[src/rtl/data_mem_arbiter_if.sv]
// Bus bundle between the two requesters, the arbiter and the data memory.
// The arbiter takes the slave view; the requester/memory side takes the master view.
interface data_mem_arbiter_if;
    logic        a_req;
    logic        a_we;
    logic [31:0] a_addr;
    logic [31:0] a_wdata;
    logic        a_ack;
    logic        a_err;

    logic        b_req;
    logic        b_we;
    logic [31:0] b_addr;
    logic [31:0] b_wdata;
    logic        b_ack;
    logic        b_err;

    logic [31:0] rdata;

    logic [31:0] mem_addr;
    logic [31:0] mem_wdata;
    logic        mem_write;
    logic        mem_read;
    logic [31:0] mem_rdata;

    modport slave (
        input  a_req, a_we, a_addr, a_wdata,
        input  b_req, b_we, b_addr, b_wdata,
        input  mem_rdata,
        output a_ack, a_err, b_ack, b_err, rdata,
        output mem_addr, mem_wdata, mem_write, mem_read
    );

    modport master (
        output a_req, a_we, a_addr, a_wdata,
        output b_req, b_we, b_addr, b_wdata,
        output mem_rdata,
        input  a_ack, a_err, b_ack, b_err, rdata,
        input  mem_addr, mem_wdata, mem_write, mem_read
    );
endinterface

[src/rtl/data_mem_arbiter.sv]
// Round-robin arbiter giving the MEM stage (A) and the loader/debug port (B)
// shared access to a single-port data memory: IDLE -> ACCESS -> RESP per access.
module data_mem_arbiter #(
    parameter int MEM_WORDS = 1024
) (
    input  logic               clk,
    input  logic               rst,
    data_mem_arbiter_if.slave  bus
);

    typedef enum logic [1:0] {
        IDLE   = 2'd0,
        ACCESS = 2'd1,
        RESP   = 2'd2
    } state_t;

    localparam logic [32:0] WORD_LIMIT = 33'(MEM_WORDS);

    state_t      state;
    state_t      state_nxt;

    logic        last_b;
    logic        lat_id;
    logic        lat_we;
    logic [31:0] lat_addr;
    logic [31:0] lat_wdata;
    logic        err_bit;
    logic [31:0] rdata_q;

    logic        grant;
    logic        grant_b;
    logic        sel_we;
    logic [31:0] sel_addr;
    logic [31:0] sel_wdata;
    logic        in_range;

    // Round-robin: on contention the requester not granted last wins.
    always_comb begin
        grant   = 1'b0;
        grant_b = 1'b0;
        if (bus.a_req && bus.b_req) begin
            grant   = 1'b1;
            grant_b = ~last_b;
        end else if (bus.a_req) begin
            grant   = 1'b1;
        end else if (bus.b_req) begin
            grant   = 1'b1;
            grant_b = 1'b1;
        end
    end

    always_comb begin
        sel_we    = grant_b ? bus.b_we    : bus.a_we;
        sel_addr  = grant_b ? bus.b_addr  : bus.a_addr;
        sel_wdata = grant_b ? bus.b_wdata : bus.a_wdata;
    end

    assign in_range = ({1'b0, lat_addr} < WORD_LIMIT);

    always_ff @(posedge clk or negedge rst) begin
        if (!rst) begin
            state <= IDLE;
        end else begin
            state <= state_nxt;
        end
    end

    always_comb begin
        state_nxt = state;
        case (state)
            IDLE:    if (grant) state_nxt = ACCESS;
            ACCESS:  state_nxt = RESP;
            RESP:    state_nxt = IDLE;
            default: state_nxt = IDLE;
        endcase
    end

    // Grant edge: the winner's transaction is frozen; later input churn is ignored.
    always_ff @(posedge clk or negedge rst) begin
        if (!rst) begin
            last_b    <= 1'b1;
            lat_id    <= 1'b0;
            lat_we    <= 1'b0;
            lat_addr  <= '0;
            lat_wdata <= '0;
        end else if (state == IDLE && grant) begin
            last_b    <= grant_b;
            lat_id    <= grant_b;
            lat_we    <= sel_we;
            lat_addr  <= sel_addr;
            lat_wdata <= sel_wdata;
        end
    end

    // ACCESS-ending edge: result and error are captured for the RESP cycle.
    always_ff @(posedge clk or negedge rst) begin
        if (!rst) begin
            err_bit <= 1'b0;
            rdata_q <= '0;
        end else if (state == ACCESS) begin
            err_bit <= ~in_range;
            rdata_q <= (in_range && !lat_we) ? bus.mem_rdata : '0;
        end
    end

    always_comb begin
        bus.mem_addr  = '0;
        bus.mem_wdata = '0;
        bus.mem_write = 1'b0;
        bus.mem_read  = 1'b0;
        if (state == ACCESS && in_range) begin
            bus.mem_addr  = lat_addr;
            bus.mem_wdata = lat_wdata;
            bus.mem_write = lat_we;
            bus.mem_read  = ~lat_we;
        end
    end

    always_comb begin
        bus.a_ack = 1'b0;
        bus.a_err = 1'b0;
        bus.b_ack = 1'b0;
        bus.b_err = 1'b0;
        if (state == RESP) begin
            if (lat_id) begin
                bus.b_ack = 1'b1;
                bus.b_err = err_bit;
            end else begin
                bus.a_ack = 1'b1;
                bus.a_err = err_bit;
            end
        end
    end

    assign bus.rdata = rdata_q;

endmodule

[src/flat_wrapper.sv]
// flat-port wrapper written by rule: the top's interface ports become plain ports
module data_mem_arbiter_flat 
#(
    parameter int MEM_WORDS = 1024
)
  (clk, rst, bus_a_req, bus_a_we, bus_a_addr, bus_a_wdata, bus_b_req, bus_b_we, bus_b_addr, bus_b_wdata, bus_mem_rdata, bus_a_ack, bus_a_err, bus_b_ack, bus_b_err, bus_rdata, bus_mem_addr, bus_mem_wdata, bus_mem_write, bus_mem_read);
  data_mem_arbiter_if bus_i ();
  input  logic clk;
  input  logic rst;
  input wire logic [$bits(bus_i.a_req)-1:0] bus_a_req;
  input wire logic [$bits(bus_i.a_we)-1:0] bus_a_we;
  input wire logic [$bits(bus_i.a_addr)-1:0] bus_a_addr;
  input wire logic [$bits(bus_i.a_wdata)-1:0] bus_a_wdata;
  input wire logic [$bits(bus_i.b_req)-1:0] bus_b_req;
  input wire logic [$bits(bus_i.b_we)-1:0] bus_b_we;
  input wire logic [$bits(bus_i.b_addr)-1:0] bus_b_addr;
  input wire logic [$bits(bus_i.b_wdata)-1:0] bus_b_wdata;
  input wire logic [$bits(bus_i.mem_rdata)-1:0] bus_mem_rdata;
  output wire logic [$bits(bus_i.a_ack)-1:0] bus_a_ack;
  output wire logic [$bits(bus_i.a_err)-1:0] bus_a_err;
  output wire logic [$bits(bus_i.b_ack)-1:0] bus_b_ack;
  output wire logic [$bits(bus_i.b_err)-1:0] bus_b_err;
  output wire logic [$bits(bus_i.rdata)-1:0] bus_rdata;
  output wire logic [$bits(bus_i.mem_addr)-1:0] bus_mem_addr;
  output wire logic [$bits(bus_i.mem_wdata)-1:0] bus_mem_wdata;
  output wire logic [$bits(bus_i.mem_write)-1:0] bus_mem_write;
  output wire logic [$bits(bus_i.mem_read)-1:0] bus_mem_read;
  assign bus_i.a_req = bus_a_req;
  assign bus_i.a_we = bus_a_we;
  assign bus_i.a_addr = bus_a_addr;
  assign bus_i.a_wdata = bus_a_wdata;
  assign bus_i.b_req = bus_b_req;
  assign bus_i.b_we = bus_b_we;
  assign bus_i.b_addr = bus_b_addr;
  assign bus_i.b_wdata = bus_b_wdata;
  assign bus_i.mem_rdata = bus_mem_rdata;
  assign bus_a_ack = bus_i.a_ack;
  assign bus_a_err = bus_i.a_err;
  assign bus_b_ack = bus_i.b_ack;
  assign bus_b_err = bus_i.b_err;
  assign bus_rdata = bus_i.rdata;
  assign bus_mem_addr = bus_i.mem_addr;
  assign bus_mem_wdata = bus_i.mem_wdata;
  assign bus_mem_write = bus_i.mem_write;
  assign bus_mem_read = bus_i.mem_read;
  data_mem_arbiter #(.MEM_WORDS(MEM_WORDS)) u_core (.clk(clk), .rst(rst), .bus(bus_i));
endmodule
[config.mk]
export PLATFORM = asap7
export DESIGN_NAME = data_mem_arbiter_flat
export DESIGN_NICKNAME = d
export VERILOG_FILES = /design/src/rtl/data_mem_arbiter_if.sv /design/src/rtl/data_mem_arbiter.sv /design/src/flat_wrapper.sv
export SDC_FILE = /design/constraint.sdc
export NUM_CORES = 1
export LEC_CHECK = 0
export BUFFER_PORTS_ARGS = -buffer_cell BUFx2_ASAP7_75t_R
export CAP_MARGIN = 5
export CORE_MARGIN = 1
export CORE_UTILIZATION = 30
export CORNER = BC
export DETAILED_ROUTE_END_ITERATION = 10
export HOLD_SLACK_MARGIN = 10.0
export SLEW_MARGIN = 0
export SYNTH_ARGS = -nofsm -noshare
export SYNTH_HDL_FRONTEND = slang
export SYNTH_SLANG_ARGS = --single-unit
[constraint.sdc]
# times in ps, capacitances in fF
create_clock -name clk -period 192 [get_ports clk]
set_input_delay 38.4 -clock clk [delete_from_list [all_inputs] [get_ports clk]]
set_output_delay 38.4 -clock clk [all_outputs]
set_load 3 [all_outputs]
==> impl_metrics.py, run 1 <==
metrics = {
    "drt": {
        "wl_mm": 2.54,
        "firstDrtPassIters": 4,
        "wl_per_cell_um": 2.09,
        "vias_per_cell": 6.46,
        "drc": 0,
        "vias": 7839,
        "wl_m2_um": 973,
        "drt_iter0_drc": 186,
        "ant_nets": 0,
        "wl_m4_um": 246,
        "m3WireLength_mm": 1.16,
    },
    "cells_and_area": {
        "finalInstanceArea_sq_um": 130,
        "layout_commonest_cell": "BUFx2",
        "drive_above_1_share_pct": 58.7,
        "multi_input_area_sq_um": 40.1,
        "layout.cells.non_filler": 1213,
        "nFillCells": 1406,
        "seq_area_sq_um": 38.7,
        "nets": 1250,
        "final_cell_mix": "344 x BUFx2, 130 x AOI21x1, 102 x DFFASRHQNx1, 102 x TIEHIx1, 65 x OA211x2",
        "fin_util_pct": 46.1,
        "diodes": 0,
        "area_growth_pct": 51.5,
    },
    "cts": {
        "cts_tree": "done",
        "cts_made_buffers": 9,
        "ctsLongestPathBuffers": 2,
        "cts.clk_slew.worst_paths_ps": 24,
        "htreeDepth": 3,
        "cts-root-buf": "BUFx4",
        "clock_latency_ps": 52,
        "clock-sinks": 102,
    },
    "global_routing": {
        "grt_overflow": 0,
        "grt_max_degree": 47,
        "grtUsageTotal_pct": 8.12,
        "grt_pass1_wl_mm": 3.77,
        "grt_pass1_vias": 7343,
    },
    "sta": {
        "tns_ps": -3219,
        "min_period_over_period_pct": 134,
        "finalWorstSetupSlack_ps": -65.0,
        "slew_headroom_pct": 78.3,
        "rsz0062_at_grt": "yes",
        "final.min_clock_period_ps": 257,
        "hold_violations": 0,
        "setup_viol": 118,
        "fmax_ghz": 3.89,
        "finClkSkew_ps": 4.67,
        "slew_violations": 0,
        "tightestPinTransition_ps": 69.5,
    },
    "power": {
        "power.leakage_uw": 0.0700,
        "peakVddDrop_mv": 7.83,
        "power_density_mw_per_mm2": 29400,
        "pwr-share-comb_pct": 51.6,
        "p_switching_uw": 1500,
        "p_int_uw": 2330,
        "pwr-share-clk_pct": 13.4,
        "swShare_pct": 39.1,
        "seq_power_share_pct": 34.9,
    },
    "logic_synthesis": {
        "ys_ff_latch": 102,
        "mappedNetlistArea_sq_um": 85.7,
        "ys_seq_area_share_pct": 45.1,
        "postSynthCellCount": 577,
        "yosysWarnings": 1,
        "synth_area_per_cell_sq_um": 0.149,
        "synth_cell_types": 22,
    },
    "placement": {
        "dpl_cell_area_sq_um": 111,
        "place_inst": 1023,
        "globalplace.congestion": 0.558,
        "port_buffers": 245,
        "hpwl_mm": 1.75,
    },
    "run_status": {
        "outcome": "finished with violations",
        "violations": "negative setup slack",
    },
    "critical_path": {
        "worstSetupEndpointType": "primary output",
        "cp.required_ps": 154,
        "timing_worst_setup_path_type": "reg -> out",
        "crit_path_start_kind": "register",
        "crit_arrival_ps": 219,
        "crit_fanout": 14,
    },
    "die": {
        "core-area_sq_um": 282,
        "dieArea_sq_um": 357,
        "initial_core_util_pct": 30.4,
        "die_x_um": 18.9,
        "die_h_um": 18.9,
        "ios": 268,
        "rows": 62,
    },
    "flow_run": {
        "drv_cap": 0,
    },
    "worst_hold_path": {
        "hp-class": "in -> reg",
    },
}
[kinds of logic (layout without fill, tap and decap cells)]
group	after synthesis	after routing	share of synthesized area (%)
AOI/OAI and AO/OA	232	233	32.0
and+or+nand+nor	124	124	13.8
buffers and inverters	117	506	8.96
DFF	102	102	45.1
other	2	124	0.102
[routing by layer]
layer  up-vias  track usage (%)
M1        2886                -
M2        4255             19.1
M3         544             14.8
M4         152             2.50
M5           2             3.71
M6           0                0
M7           -                0
[synthesized netlist by cell type]
cell type | number | area share [%]
OA21x2 | 1 | 0.12
BUFx2 | 67 | 5.7
AND5x2 | 3 | 1.0
TIELOx1 | 1 | 0.051
BUFx6f | 3 | 0.51
DFFASRHQNx1 | 102 | 45
OA211x2 | 65 | 8.8
NAND2x1 | 2 | 0.20
AND2x2 | 68 | 6.9
AO32x1 | 3 | 0.41
AND3x4 | 1 | 0.24
OAI21x1 | 4 | 0.54
AO32x2 | 29 | 4.4
NAND3x2 | 1 | 0.34
AND4x1 | 3 | 0.36
AOI21x1 | 130 | 18
INVx1 | 40 | 2.0
NOR2x1 | 43 | 4.4
TIEHIx1 | 1 | 0.051
AND3x1 | 2 | 0.20
BUFx3 | 7 | 0.71
OR2x2 | 1 | 0.10
[sequential cells by signal, indices dropped and copies added (netlist names)]
signal / flops
u_core.bus.rdata: 32
u_core.lat_addr: 32
u_core.lat_wdata: 32
u_core.state: 2
u_core.err_bit: 1
u_core.last_b: 1
u_core.lat_id: 1
u_core.lat_we: 1
[path summary, 6_finish.rpt]
path,startpoint,endpoint,slack [ps],cells after the start
hold reg to reg,u_core.lat_id,u_core.lat_id,43,1
min in group asynchronous,rst,u_core.bus.rdata[9],24,4
hold / removal,bus_a_addr[30],u_core.lat_addr[30],12,4
setup reg to reg,u_core.lat_addr[24],u_core.bus.rdata[24],-13,7
max in group asynchronous,rst,u_core.lat_wdata[3],132,4
setup / recovery,u_core.lat_addr[12],bus_mem_wdata[0],-65,6
[through the flow]
stage          setup slack (ps)  hold slack, ps  power (uW)
5_1_grt                   -75.0            10.1        3970
2_1_floorplan             0.496            12.6        2630
3_5_place_dp              -14.2            41.0        2910
4_1_cts                   -66.9            10.0        3510
3_3_place_gp              -13.0            40.4        2900
6_report                  -65.0            11.6        3830
[layout make-up]
cell class,count,share of cell area (%)
Multi-Input combinational cell,357,30.9
Sequential cell,102,29.8
Timing Repair Buffer,449,29.1
Tie cell,124,4.18
Tap cell,124,2.78
Inverter,40,1.39
Clock buffer,11,1.07
Clock inverter,5,0.763
Timing Repair inverter,1,0.0673
[critical path, stage by stage (launching register included)]
cell         delay [ps]
DFFASRHQNx1          45
AND4x1               25
AND5x2               28
NAND3x2              14
BUFx6f               22
NOR2x1               11
BUFx3                16
[power by group through the flow]
stage | sequential [uW] | clock [uW] | combinational [uW]
floorplan | 1320 | 0 | 1310
global placement | 1360 | 0 | 1540
detailed placement | 1360 | 0 | 1550
CTS | 1340 | 524 | 1650
global route | 1360 | 547 | 2070
finish | 1340 | 514 | 1980
[timing repair]
item,in CTS,in global routing
hold buffers,132,15
pin swaps,3,4
endpoints found under the hold margin,111,15
endpoints found under the setup margin,80,144
gates resized for setup,60,62
setup buffers,1,10
gates cloned,0,16
Note: power is estimated with default switching activity, not from simulation.
==> run 2, diff against run 1 <==
Settings changed: CORE_MARGIN 1 to 0.75.
==> run 2 against run 1 <==
Effect of this change:
- the run still ends with negative setup slack unresolved
- via count increased by 0.97%
- worst setup slack got worse by 7.9 ps
- combinational power barely moved
- largest power group unchanged
- sequential share of layout area shrank 0.65 points
- first-iteration DRC count is 1.1% lower
==> impl_metrics.py, run 2 (synthesis gave the netlist of run 1 again) <==
metrics = {
    "cells_and_area": {
        "finalInstanceArea_sq_um": 133,
        "diodes": 0,
        "nets": 1269,
        "area_growth_pct": 54.9,
        "nFillCells": 1429,
        "final_cell_mix": "362 x BUFx2, 130 x AOI21x1, 102 x DFFASRHQNx1, 102 x TIEHIx1, 65 x OA211x2",
        "layout.cells.non_filler": 1232,
        "layout_commonest_cell": "BUFx2",
        "drive_above_1_share_pct": 60.6,
    },
    "critical_path": {
        "regToRegEndpoint": "u_core.bus.rdata[8]",
        "worstSetupEndpointType": "primary output",
        "worst-r2r-setup-slack_ps": -43,
        "r2r_cells": 10,
        "slowest_delay_ps": 45,
        "crit_fanout": 8,
        "reg2reg_from": "u_core.lat_addr[18]",
        "slowest_stage": "DFFASRHQNx1",
        "crit_arrival_ps": 227,
        "timing_worst_setup_path_type": "reg -> out",
        "cp.required_ps": 154,
        "crit_path_start_kind": "register",
        "worstPathCellList": "AND4x1 > AND5x2 > NAND3x2 > BUFx6f > NOR2x1 > BUFx3",
    },
    "placement": {
        "dpl_cell_area_sq_um": 111,
        "port_buffers": 245,
        "hpwl_mm": 1.71,
        "globalplace.congestion": 0.557,
        "place_inst": 1032,
    },
    "global_routing": {
        "grt_max_degree": 49,
        "grtUsageTotal_pct": 8.46,
        "grt_pass1_vias": 7491,
        "grt_overflow": 0,
        "grt_pass1_wl_mm": 3.73,
    },
    "run_status": {
        "outcome": "finished with violations",
        "violations": "negative setup slack",
    },
    "sta": {
        "slew_headroom_pct": 67.8,
        "holdWs_ps": 12.0,
        "tns_ps": -3993,
        "tightestPinTransition_ps": 103,
        "hold_violations": 0,
        "fmax_ghz": 3.77,
        "final.min_clock_period_ps": 265,
        "min_period_over_period_pct": 138,
        "slew_violations": 0,
        "rsz0062_at_grt": "yes",
        "finalWorstSetupSlack_ps": -72.9,
        "setup_viol": 101,
        "finClkSkew_ps": 4.13,
    },
    "power": {
        "power_uw": 3790,
        "peakVddDrop_mv": 9.09,
        "pwr-share-clk_pct": 12.3,
        "p_switching_uw": 1530,
        "power.leakage_uw": 0.0730,
        "pwr-share-comb_pct": 51.8,
        "p_int_uw": 2260,
        "power_density_mw_per_mm2": 28500,
        "swShare_pct": 40.3,
        "seq_power_share_pct": 35.9,
    },
    "cts": {
        "htreeDepth": 3,
        "clock_latency_ps": 51,
        "cts_tree": "done",
        "clock-sinks": 102,
        "cts_made_buffers": 9,
        "ctsLongestPathBuffers": 2,
        "cts.clk_slew.worst_paths_ps": 24,
        "cts-root-buf": "BUFx4",
    },
    "drt": {
        "vias_per_cell": 6.42,
        "drc": 0,
        "wl_mm": 2.48,
        "wl_per_cell_um": 2.01,
        "drt_iter0_drc": 184,
        "firstDrtPassIters": 4,
        "wl_m2_um": 927,
        "m3WireLength_mm": 1.18,
        "vias": 7915,
        "ant_nets": 0,
        "wl_m4_um": 244,
    },
    "die": {
        "ios": 268,
        "rows": 62,
        "dieArea_sq_um": 339,
        "die_h_um": 18.4,
        "die_x_um": 18.4,
        "core-area_sq_um": 282,
        "initial_core_util_pct": 30.4,
    },
    "worst_hold_path": {
        "hold_path_end": "u_core.lat_addr[10]",
        "hold_start": "bus_a_addr[10]",
        "holdPathStages": 4,
        "hp-class": "in -> reg",
    },
    "flow_run": {
        "drv_cap": 0,
    },
}
-- run 2: cell types whose count changed in the layout (fill, tap and decap cells not counted), moves of 2 or more --
| cell | previous run | this run |
|---|---|---|
| INVx3 | 2 | 0 |
| BUFx4f | 1 | 5 |
| NOR2x1 | 43 | 30 |
| BUFx12 | 2 | 0 |
| BUFx3 | 64 | 50 |
| AND2x2 | 61 | 54 |
| AND2x4 | 7 | 14 |
| BUFx6f | 31 | 45 |
| NOR2x2 | 0 | 13 |
| BUFx2 | 344 | 362 |
-- run 2: layer usage --
| layer | up-vias | GRT usage (%) | share of wire, % |
|---|---|---|---|
| M1 | 2922 | - | - |
| M2 | 4315 | 19.3 | 37 |
| M3 | 519 | 16.3 | 47 |
| M4 | 159 | 3.14 | 9.9 |
| M5 | 0 | 2.89 | 5.1 |
| M6 | 0 | 0 | 0 |
| M7 | - | 0 | 0 |
-- run 2: what timing repair did --
item | in CTS | in global routing
pin swaps | 18 | 21
setup buffers | 2 | 15
hold buffers | 149 | 5
endpoints found under the hold margin | 117 | 5
gates cloned | 5 | 8
gates resized for setup | 69 | 75
endpoints found under the setup margin | 80 | 119
-- run 2: layout make-up --
class	count	area (sq um)	share of cell area (%)
Tie cell	124	5.42	4.08
Multi-Input combinational cell	356	41.0	30.9
Inverter	40	1.84	1.38
Timing Repair Buffer	470	39.9	30.1
Sequential cell	102	38.7	29.1
Tap cell	124	3.62	2.72
Clock inverter	7	1.41	1.06
Clock buffer	9	0.919	0.692
-- run 2: power groups by stage --
| stage | sequential, uW | combinational, uW | clock (uW) |
|---|---|---|---|
| global placement | 1360 | 1540 | 0 |
| floorplan | 1320 | 1310 | 0 |
| finish | 1360 | 1960 | 467 |
| global route | 1380 | 2060 | 497 |
| CTS | 1340 | 1650 | 476 |
| detailed placement | 1360 | 1550 | 0 |
-- run 2: critical path: cells and delay by family, from the launching register on --
family	cells	cell delay, ps
and+or+nand+nor	4	85
buffers and inverters	2	40
DFF	1	45
-- run 2: how the worst max path moves through the flow --
stage / startpoint / to / slack (ps) / cells past startpoint
3_5_place_dp: u_core.lat_addr[13] / bus_mem_wdata[17] / -15 / 6
2_1_floorplan: u_core.lat_addr[13] / bus_mem_addr[0] / 0.5 / 5
3_3_place_gp: u_core.lat_addr[13] / bus_mem_read / -13 / 6
6_report: u_core.lat_addr[18] / bus_mem_wdata[2] / -73 / 6
5_1_grt: u_core.lat_addr[17] / bus_mem_wdata[2] / -82 / 6
4_1_cts: u_core.lat_addr[11] / bus_mem_wdata[5] / -74 / 6
-- run 2: stage by stage --
step | utilization [%] | setup slack, ps
after floorplan | - | 0.496
after global placement | 39.4 | -12.6
after detailed placement | 39.4 | -14.7
after CTS | 45.0 | -73.8
after global routing | 47.1 | -81.9
final | 47.1 | -72.9
==> run 3, diff against run 2 <==
Settings changed: PLACE_DENSITY from default to 0.64.
==> run 3 against run 2 <==
Effect of this change:
- the run still ends with negative setup slack unresolved
- hold slack worse by 0.87 ps
- cell count decreased by 0.57%
- clock power up 6.2%
- clock-buffer cell count grew 1
- global-route usage down 0.13 points
- sequential power is essentially flat
- highest routed layer unchanged
==> impl_metrics.py, run 3 (synthesis gave the netlist of run 1 again) <==
metrics = {
    "sta": {
        "slew_headroom_pct": 65.1,
        "final.min_clock_period_ps": 264,
        "rsz0062_at_grt": "yes",
        "holdWs_ps": 11.1,
        "finalWorstSetupSlack_ps": -71.8,
        "setup_viol": 81,
        "finClkSkew_ps": 4.70,
        "hold_violations": 0,
        "min_period_over_period_pct": 137,
        "fmax_ghz": 3.79,
        "slew_violations": 0,
        "tightestPinTransition_ps": 112,
    },
    "critical_path": {
        "crit_path_start_kind": "register",
        "cp.required_ps": 154,
        "regToRegEndpoint": "u_core.bus.rdata[10]",
        "crit_arrival_ps": 225,
        "worstSetupEndpointType": "primary output",
        "timing_worst_setup_path_type": "reg -> out",
        "worst-r2r-setup-slack_ps": -53,
        "reg2reg_from": "u_core.lat_addr[11]",
        "crit_fanout": 8,
        "r2r_cells": 11,
    },
    "drt": {
        "vias": 7880,
        "drc": 0,
        "firstDrtPassIters": 4,
        "wl_per_cell_um": 2.00,
        "wl_m4_um": 210,
        "ant_nets": 0,
        "wl_m2_um": 910,
        "wl_mm": 2.45,
        "drt_iter0_drc": 225,
        "m3WireLength_mm": 1.18,
        "vias_per_cell": 6.43,
    },
    "cells_and_area": {
        "layout_commonest_cell": "BUFx2",
        "final_cell_mix": "351 x BUFx2, 130 x AOI21x1, 102 x DFFASRHQNx1, 102 x TIEHIx1, 65 x OA211x2",
        "fin_util_pct": 47.4,
        "diodes": 0,
        "area_growth_pct": 56.0,
        "drive_above_1_share_pct": 61.1,
        "nets": 1262,
        "layout.cells.non_filler": 1225,
    },
    "run_status": {
        "outcome": "finished with violations",
        "violations": "negative setup slack",
    },
    "die": {
        "initial_core_util_pct": 30.4,
        "die_h_um": 18.4,
        "core-area_sq_um": 282,
        "dieArea_sq_um": 339,
        "rows": 62,
        "ios": 268,
        "die_x_um": 18.4,
    },
    "power": {
        "power_density_mw_per_mm2": 28800,
        "peakVddDrop_mv": 6.75,
        "power.leakage_uw": 0.0740,
    },
    "worst_hold_path": {
        "hold_path_end": "u_core.lat_addr[20]",
        "holdPathStages": 4,
        "hp-class": "in -> reg",
        "hold_start": "bus_a_addr[20]",
    },
    "global_routing": {
        "grt_overflow": 0,
        "grt_pass1_vias": 7318,
        "grt_max_degree": 43,
        "grt_pass1_wl_mm": 3.64,
        "grtUsageTotal_pct": 8.33,
    },
    "cts": {
        "cts_tree": "done",
        "clock_latency_ps": 52,
        "clock-sinks": 102,
        "cts-root-buf": "BUFx4",
        "ctsLongestPathBuffers": 2,
        "htreeDepth": 3,
        "cts_made_buffers": 9,
        "cts.clk_slew.worst_paths_ps": 25,
    },
    "flow_run": {
        "drv_cap": 0,
    },
    "placement": {
        "place_inst": 1031,
        "hpwl_mm": 1.70,
        "globalplace.congestion": 0.554,
        "port_buffers": 245,
    },
}
-- run 3: cell types whose count changed in the layout (fill, tap and decap cells not counted), moves of 2 or more --
| cell | previous run | this run |
|---|---|---|
| NOR2x1 | 30 | 21 |
| BUFx6f | 45 | 51 |
| BUFx4f | 5 | 2 |
| BUFx2 | 362 | 351 |
| BUFx12f | 7 | 9 |
| NOR2x2 | 13 | 22 |
| INVx5 | 3 | 1 |
-- run 3: timing repair --
| item | CTS | global route |
|---|---|---|
| gates cloned | 5 | 6 |
| endpoints found under the setup margin | 79 | 142 |
| setup buffers | 4 | 18 |
| gates resized for setup | 78 | 84 |
| pin swaps | 14 | 21 |
| hold buffers | 126 | 20 |
| endpoints found under the hold margin | 113 | 20 |
-- run 3: how the worst max path moves through the flow --
stage / cells after the start / slack [ps] / startpoint / end
finish: 6 / -72 / u_core.lat_addr[16] / bus_mem_wdata[5]
global route: 6 / -81 / u_core.lat_addr[18] / bus_mem_wdata[5]
CTS: 6 / -72 / u_core.lat_addr[13] / bus_mem_addr[1]
detailed placement: 6 / -15 / u_core.lat_addr[13] / bus_mem_wdata[19]
global placement: 6 / -13 / u_core.lat_addr[14] / bus_mem_wdata[19]
floorplan: 5 / 0.5 / u_core.lat_addr[13] / bus_mem_addr[0]
-- run 3: metal layers --
layer	part of all wire (%)	GRT usage [%]
M7	0	0
M6	0	0
M3	48	16.4
M4	8.6	2.32
M5	5.8	3.15
M2	37	19.1
-- run 3: critical path: stages (launching register included) --
cell	delay, ps
DFFASRHQNx1	46
AND4x1	26
AND5x2	28
NAND3x2	19
BUFx6f	24
NOR2x1	9
BUFx3	15
-- run 3: power by group --
group / switching [uW] / leakage [uW] / internal (uW)
registers: 254 / 0.0117 / 1130
clock network: 315 / 0.00150 / 181
logic: 969 / 0.0608 / 1000
-- run 3: area by class of cell --
class | count | area, sq um
clock buffer | 10 | 1.15
clock inverter | 6 | 1.50
fill | 1380 | 148
inverter | 40 | 1.87
multi-input combinational | 356 | 41.5
sequential | 102 | 38.7
tap | 124 | 3.62
tie | 124 | 5.42
timing repair buffer | 463 | 40.0
-- run 3: stage by stage --
step                      TNS [ps]  power [uW]  worst slack [ps]  instance area [sq um]
after floorplan                  0        2630             0.496                   91.1
after global placement        -457        2920             -12.5                    111
after detailed placement      -547        2930             -14.8                    111
after CTS                    -3257        3520             -72.2                    126
after global routing         -4855        3990             -81.5                    134
final                        -4085        3850             -71.8                    134
